==> src/rtl/drive_arbiter.sv <==
// Drive arbiter: selects between Arduino manual commands and the autonomous planner,
// blanking the motor to STOP on every mode switch. Optional manual watchdog: DRIVE_ARBITER_WATCHDOG_EN.
module drive_arbiter #(
    parameter int unsigned BLANK_CYCLES   = 4,
    parameter int unsigned TIMEOUT_CYCLES = 50_000_000
) (
    input  logic       clk,
    input  logic       reset,
    input  logic       cmd_valid,
    input  logic [7:0] cmd_data,
    input  logic       auto_valid,
    input  logic [2:0] auto_cmd,
    output logic       auto_ready,
    output logic [2:0] motor_cmd,
    output logic       manual_on,
    output logic       auto_on,
    output logic       switching,
    output logic       wd_trip
);

    localparam int unsigned BLANK_W = 8;
    localparam int unsigned WD_W    = 26;
    localparam logic [2:0]         MOTOR_STOP = 3'd0;
    localparam logic [BLANK_W-1:0] BLANK_LOAD = BLANK_W'(BLANK_CYCLES - 1);

    typedef enum logic [1:0] {
        ST_INIT,
        ST_MANUAL,
        ST_AUTO,
        ST_SWITCH
    } state_e;

    state_e             state_q, state_d;
    logic [2:0]         motor_q, motor_d;
    logic [BLANK_W-1:0] blank_q, blank_d;
    logic               target_auto_q, target_auto_d;
    logic               manual_on_q, manual_on_d;
    logic               auto_on_q, auto_on_d;
    logic               switching_q, switching_d;

    logic       go_manual;
    logic       go_auto;
    logic       is_move;
    logic [2:0] move_code;
    logic [2:0] auto_code;

`ifdef DRIVE_ARBITER_WATCHDOG_EN
    localparam logic [WD_W-1:0] WD_LIMIT = WD_W'(TIMEOUT_CYCLES);
    logic [WD_W-1:0] wd_cnt_q, wd_cnt_d;
    logic            wd_trip_q, wd_trip_d;
`endif

    // Command byte decode
    always_comb begin
        go_manual = cmd_valid && (cmd_data == 8'h00);
        go_auto   = cmd_valid && (cmd_data == 8'hFF);
        is_move   = cmd_valid && (cmd_data >= 8'h01) && (cmd_data <= 8'h05);
        move_code = (cmd_data == 8'h05) ? MOTOR_STOP : cmd_data[2:0];
        auto_code = (auto_cmd > 3'd4) ? MOTOR_STOP : auto_cmd;
    end

    // Next-state, motor and handshake logic
    always_comb begin
        state_d       = state_q;
        motor_d       = motor_q;
        blank_d       = blank_q;
        target_auto_d = target_auto_q;
        auto_ready    = 1'b0;
`ifdef DRIVE_ARBITER_WATCHDOG_EN
        wd_cnt_d      = wd_cnt_q;
        wd_trip_d     = wd_trip_q;
`endif

        case (state_q)
            ST_INIT: begin
                motor_d = MOTOR_STOP;
                if (go_manual) state_d = ST_MANUAL;
            end
            ST_MANUAL: begin
                if (go_auto) begin
                    state_d       = ST_SWITCH;
                    target_auto_d = 1'b1;
                    blank_d       = BLANK_LOAD;
                    motor_d       = MOTOR_STOP;
                end else if (is_move) begin
                    motor_d = move_code;
                end
            end
            ST_AUTO: begin
                // A manual request in the same cycle wins over the planner handshake
                auto_ready = !go_manual;
                if (go_manual) begin
                    state_d       = ST_SWITCH;
                    target_auto_d = 1'b0;
                    blank_d       = BLANK_LOAD;
                    motor_d       = MOTOR_STOP;
                end else if (auto_valid) begin
                    motor_d = auto_code;
                end
            end
            ST_SWITCH: begin
                motor_d = MOTOR_STOP;
                if (go_manual || go_auto) begin
                    target_auto_d = go_auto;
                    blank_d       = BLANK_LOAD;
                end else if (blank_q == '0) begin
                    state_d = target_auto_q ? ST_AUTO : ST_MANUAL;
                end else begin
                    blank_d = blank_q - 1'b1;
                end
            end
            default: begin
                state_d = ST_INIT;
                motor_d = MOTOR_STOP;
            end
        endcase

`ifdef DRIVE_ARBITER_WATCHDOG_EN
        // Idle-time watchdog, only live while staying in MANUAL
        if ((state_q == ST_MANUAL) && (state_d == ST_MANUAL)) begin
            if (is_move) begin
                wd_cnt_d  = '0;
                wd_trip_d = 1'b0;
            end else if (wd_cnt_q != WD_LIMIT) begin
                wd_cnt_d = wd_cnt_q + 1'b1;
            end
            if (wd_cnt_d == WD_LIMIT) begin
                motor_d   = MOTOR_STOP;
                wd_trip_d = 1'b1;
            end
        end else begin
            wd_cnt_d  = '0;
            wd_trip_d = 1'b0;
        end
`endif

        manual_on_d = (state_d == ST_MANUAL);
        auto_on_d   = (state_d == ST_AUTO);
        switching_d = (state_d == ST_SWITCH);
    end

    always_ff @(posedge clk or posedge reset) begin
        if (reset) begin
            state_q       <= ST_INIT;
            motor_q       <= MOTOR_STOP;
            blank_q       <= '0;
            target_auto_q <= 1'b0;
            manual_on_q   <= 1'b0;
            auto_on_q     <= 1'b0;
            switching_q   <= 1'b0;
        end else begin
            state_q       <= state_d;
            motor_q       <= motor_d;
            blank_q       <= blank_d;
            target_auto_q <= target_auto_d;
            manual_on_q   <= manual_on_d;
            auto_on_q     <= auto_on_d;
            switching_q   <= switching_d;
        end
    end

`ifdef DRIVE_ARBITER_WATCHDOG_EN
    always_ff @(posedge clk or posedge reset) begin
        if (reset) begin
            wd_cnt_q  <= '0;
            wd_trip_q <= 1'b0;
        end else begin
            wd_cnt_q  <= wd_cnt_d;
            wd_trip_q <= wd_trip_d;
        end
    end

    assign wd_trip = wd_trip_q;
`else
    assign wd_trip = 1'b0;
`endif

    assign motor_cmd = motor_q;
    assign manual_on = manual_on_q;
    assign auto_on   = auto_on_q;
    assign switching = switching_q;

endmodule

==> config.mk <==
export PLATFORM = ihp-sg13g2
export DESIGN_NAME = drive_arbiter
export DESIGN_NICKNAME = d
export VERILOG_FILES = /design/src/rtl/drive_arbiter.sv
export SDC_FILE = /design/constraint.sdc
export NUM_CORES = 1
export LEC_CHECK = 0
export ABC_AREA = 1
export BUFFER_PORTS_ARGS = -buffer_cell sg13g2_buf_4
export CAP_MARGIN = 20
export CORE_AREA = 35 35 98 101
export DETAILED_ROUTE_END_ITERATION = 7
export DIE_AREA = 0 0 133 136
export GPL_ROUTABILITY_DRIVEN = 0
export PLACE_DENSITY = 0.84
export SYNTH_ARGS = -nofsm -noshare
export SYNTH_HDL_FRONTEND = slang
export SYNTH_SLANG_ARGS = --single-unit
export TNS_END_PERCENT = 50
==> constraint.sdc <==
create_clock -name clk -period 2.9 [get_ports clk]
set_input_delay 0.87 -clock clk [delete_from_list [all_inputs] [get_ports clk]]
set_output_delay 0.87 -clock clk [all_outputs]
set_load 0.01 [all_outputs]
# Word-level counts from Yosys, hierarchy flattened
# Cells that the tools add are included.
# totals
out_inout_bits	8
input_bits	15
register_bits	17
word_cells	63
# classes
n_lt_le_gt_ge	3
n_reduce_logical	14
add_sub_neg	1
n_eq_ne	14
muxes	24
# ops
operator	count
8-bit 2-to-1 mux	4
8-bit case mux with 3 select lines	1
3-bit 2-to-1 mux	6
8-bit zero test	2
2-bit 2-to-1 mux	6
3-bit inequality test (second input constant)	3
3-bit case mux with 3 select lines	1
2-bit equality test (second input constant)	4
8-bit by 3-bit equality test with 1-bit output (second input constant)	1
8-bit equality test (second input constant)	1
8-bit by 1-bit >= comparator with 1-bit output (second input constant)	1
8-bit by 3-bit less-or-equal comparator with 1-bit output (second input constant)	1
2-bit case mux with 4 select lines	1
4-bit AND reduction	2
8-bit by 1-bit subtractor with 8-bit output (second input constant)	1
2-bit inequality test (second input constant)	3
2-bit by 1-bit equality test with 1-bit output (second input constant)	2
1-bit logical AND	4
1-bit 2-to-1 mux	4
3-bit greater-than comparator (second input constant)	1
1-bit case mux with 3 select lines	1
3-bit nonzero test	1
2-bit zero test	1
2-bit AND reduction	1
3 further kinds	3

# Depth between registers and ports, before layout
# logic_depth
word_depth	6
mapped_depth	12
depth_no_buf	12

# Least setup slack after synthesis
# No wires, ideal clock.
# synth_path
path_kind	input port to output port
start	in cmd_data[3]
end	out auto_ready
stages	6
arrival_ns	1.312
required_time_ns	2.030
n_path_buf	0
setup_slack_ns	0.718
cell_sequence	nor2_1 -> nand2_1 -> nor2b_2 -> nand3_1 -> nand2_1 -> nor2_1
# synth_between
elab_chain_len	4
# synth_lines
element	line	source
start, declared	10	input logic [7:0] cmd_data,
8-bit zero test	55	go_manual = cmd_valid && (cmd_data == 8'h00);
1-bit logical AND	55	
1-bit zero test	91	auto_ready = !go_manual;
1-bit 2-to-1 mux	74	case (state_q)
end, declared	13	output logic auto_ready,
# Every way passes these cells.

# Worst setup path in the final report
# layout_path
start	in cmd_data[1]
end	out auto_ready
# Same word-level chain as after synthesis.

==> summary.md <==
| Metric | Value |
|---|---|
| Worst-skew pair later-pin latency | 190 ps |
| Tmin final | roughly 2500 ps |
| Top cell type by total area after synthesis | dfrbpq_1 |
| Hold buffer count at cts | 0 |
| Clock Skew | just under 7 ps |
| Setup Fix Bufs, Post-CTS | 0 |
| CTS clock-pin slew for the worst setup and hold paths | 50 ps |
| Slew Limit Fails | 0 |
| Highest-delay cell along the critical path | nand3_1 |
| Post-synth top cells | 43 x nand2_1, 19 x inv_1, 17 x dfrbpq_1, 17 x nand3_1, 11 x nor2_1 |
| DR DRC count | 0 |
| Syn Area/Cell | about 13 µm² |
| CTS sink cnt | 17 |
| Switching Share | 16.8% |
| Int Pwr | 0.381 mW |
| RSZ-0062 raised after global routing | no |
| Reg power frac | around 71% |
| FMAX | slightly above 400 MHz |
| Slew HR | 86.2% |
| Post-DP HPWL | roughly 3.2 mm |
| Status | finished, final reports clean |
| CP peak stage delay | 180 ps |
| Final global-route overflow total | 0 |
| PortBufs | 21 |
| Sequential element share of the synthesized area | a little over two fifths |
| Synth top area share | 43.3% |
| Worst-path cell chain | buf_4 > nor2_2 > inv_1 > nor2_1 > nand3_1 > nand2_1 > nor2_1 > buf_4 |
| Pre-antenna DRT Iters | 4 |
| Metal3 WL | 1.38 mm |
| DRT antenna net count | 0 |
| WP buf/inv | 3 |
| CTS root buf | buf_2 |
| Vias in the first global route | about 1000 |
| Most frequent cell after synthesis | nand2_1 |
| Max cap viols | 0 |
| Worst hold path class | flip-flop to flip-flop |
| Yosys Warn Count | 1 |
| Layout fillers | 212 |
| Required @ worst endpoint | ~2000 ps |
| GRT Total Usage | between 3 and 4% |
| Pleak | ~110 nW |
| Rows | 16 |
| Worst vdd ir | around 1 mV |
| Main flop type after synthesis | dfrbpq_1 |
| Net Sw Power | 0.0771 mW |
| Worst hold margin | between 200 and 300 ps |
| Top post-synthesis cells by area | dfrbpq_1 43%, nand2_1 16%, nand3_1 8.0% |
| Synth Instances | 148 |
| Clock power frac | between 15 and 20% |
| Routed WL per cell | about 21 µm |
| CTS Buf Count | 5 |
| DR vias | roughly 980 |
| Syn_nets | ~160 |
| Nets | 192 |
| Share of cells above drive strength 1 | approximately a fifth |
| Final hold violation count | 0 |
| Cts repair resizes | 0 |
| WL Metal2 | approximately 2.4 mm |
| Antenna diodes | 0 |
| Routed WL | around 3.8 mm |
| Flops & latches, synth | 17 |
| First-pass GRT wire length | 6.26 mm |
| Endpoints failing setup | 0 |
| Die ar. | ~18000 µm² |
| Initial antenna violation count | 0 |
| Fin crit share | approximately 85% |
| Sum Neg Setup Slack | 0 ps |
| Pwr/cell area | roughly 200 nW/µm² |
| Max-fanout violation count | 0 |
| Slew of the pin with the lowest slew margin | 346 ps |
| Synth Cell Area | about 1900 µm² |
| Initial Util | between 50% and 60% |
| Critical Path Fanout Max | 5 |
| CTS tree | done |
| Layout area overhead | 17.8% |
| Logic pwr share | 9.2% |
| Largest net degree at the start of global routing | 9 |
| Worst path arrival time | between 1500 and 2000 ps |
| Iter 0 DRT Violations | 36 |
| Die height | ~140 µm |
| Via density | roughly 5.5 |
| Critical Path Sink Type | primary output |
| Metal4 WL | around 91 µm |
| I/O pin cnt | 23 |
| Core Box Area | around 3800 µm² |
| Cell variety after synth | 22 |
| Die X | ~130 µm |
| Crit path max-delay family | simple AND/OR/NAND/NOR gates |
| # Taps | 0 |
| Critical path class | input pin to primary output |
| CP startpoint kind | input pin |
| CTS Buffer Depth | 2 |
| H-Tree Depth | 2 |
-- cells by family after synthesis --
group	Yosys count	share of synthesized area, %
AND/OR/NAND/NOR	96	42.6
buffers and inverters	23	8.50
AO/OA/AOI/OAI	11	5.19
other	1	0.378
flip-flops	17	43.3
-- tightest hold or removal path: stages, from the launching register on --
cell	delay (ps)
dfrbpq_1	190
nand2_1	40
nand2_1	40
-- layout make-up --
type	count	area (µm²)	area share (%)
tie	1	7.26	0.321
clock inverter	3	16.3	0.721
sequential	17	833	36.8
inverter	19	103	4.57
clock buffer	5	45.4	2.00
multi-input combinational	107	918	40.5
timing repair buffer	26	341	15.1
-- worst paths after layout --
kind / to / start / slack [ps] / cells after the start
max: auto_ready / cmd_data[1] / 440 / 8
min: motor_cmd[1] / motor_cmd[1] / 300 / 2
max reg2reg: blank_q[0] / blank_q[0] / 1280 / 11
min reg2reg: motor_cmd[1] / motor_cmd[1] / 300 / 2
max in group asynchronous: switching / reset / 1640 / 3
min in group asynchronous: motor_cmd[1] / reset / 960 / 2
-- layout by cell type (no fill, tap or decap), types with 2 or more instances in the layout --
cell / n
a21oi_1: 7
and2_1: 2
buf_1: 5
buf_2: 5
buf_4: 21
dfrbpq_1: 17
inv_1: 22
nand2_1: 43
nand2_2: 3
nand2b_1: 3
nand3_1: 17
nand3b_1: 2
nor2_1: 11
nor2_2: 4
nor2b_1: 4
nor3_1: 3
o21ai_1: 4
-- power groups by stage --
| stage | Sequential [mW] | Combinational [mW] | Clock [mW] |
|---|---|---|---|
| floorplan | 0.331 | 0.0197 | 0 |
| global placement | 0.331 | 0.0405 | 0 |
| detailed placement | 0.331 | 0.0422 | 0 |
| CTS | 0.326 | 0.0423 | 0.0933 |
| global route | 0.325 | 0.0467 | 0.104 |
| finish | 0.326 | 0.0422 | 0.0909 |
-- stage by stage --
stage	utilization (%)	instances	total power [mW]	setup slack (ps)	instance area, µm²
3_5_place_dp	57.9	170	0.373	451	2200
3_3_place_gp	57.9	170	0.371	512	2200
2_1_floorplan	-	148	0.351	718	1920
5_1_grt	59.5	178	0.476	369	2260
6_report	59.5	178	0.459	436	2260
4_1_cts	59.5	178	0.461	448	2260
-- registers in the layout, indices dropped and copies added (netlist names) --
| register | flops |
|---|---|
| blank_q | 8 |
| auto_on | 1 |
| state_q | 2 |
| motor_cmd | 3 |
| manual_on | 1 |
| switching | 1 |
| target_auto_q | 1 |
-- metal layers --
| layer | vias up | global-route usage, % | part of all wire, % |
|---|---|---|---|
| Metal2 | 420 | 8.87 | 61 |
| Metal5 | - | 0 | 0 |
| Metal4 | 0 | 0 | 2.4 |
| Metal3 | 26 | 4.22 | 36 |
| Metal1 | 533 | - | - |
(Power assumes the default switching activity.)
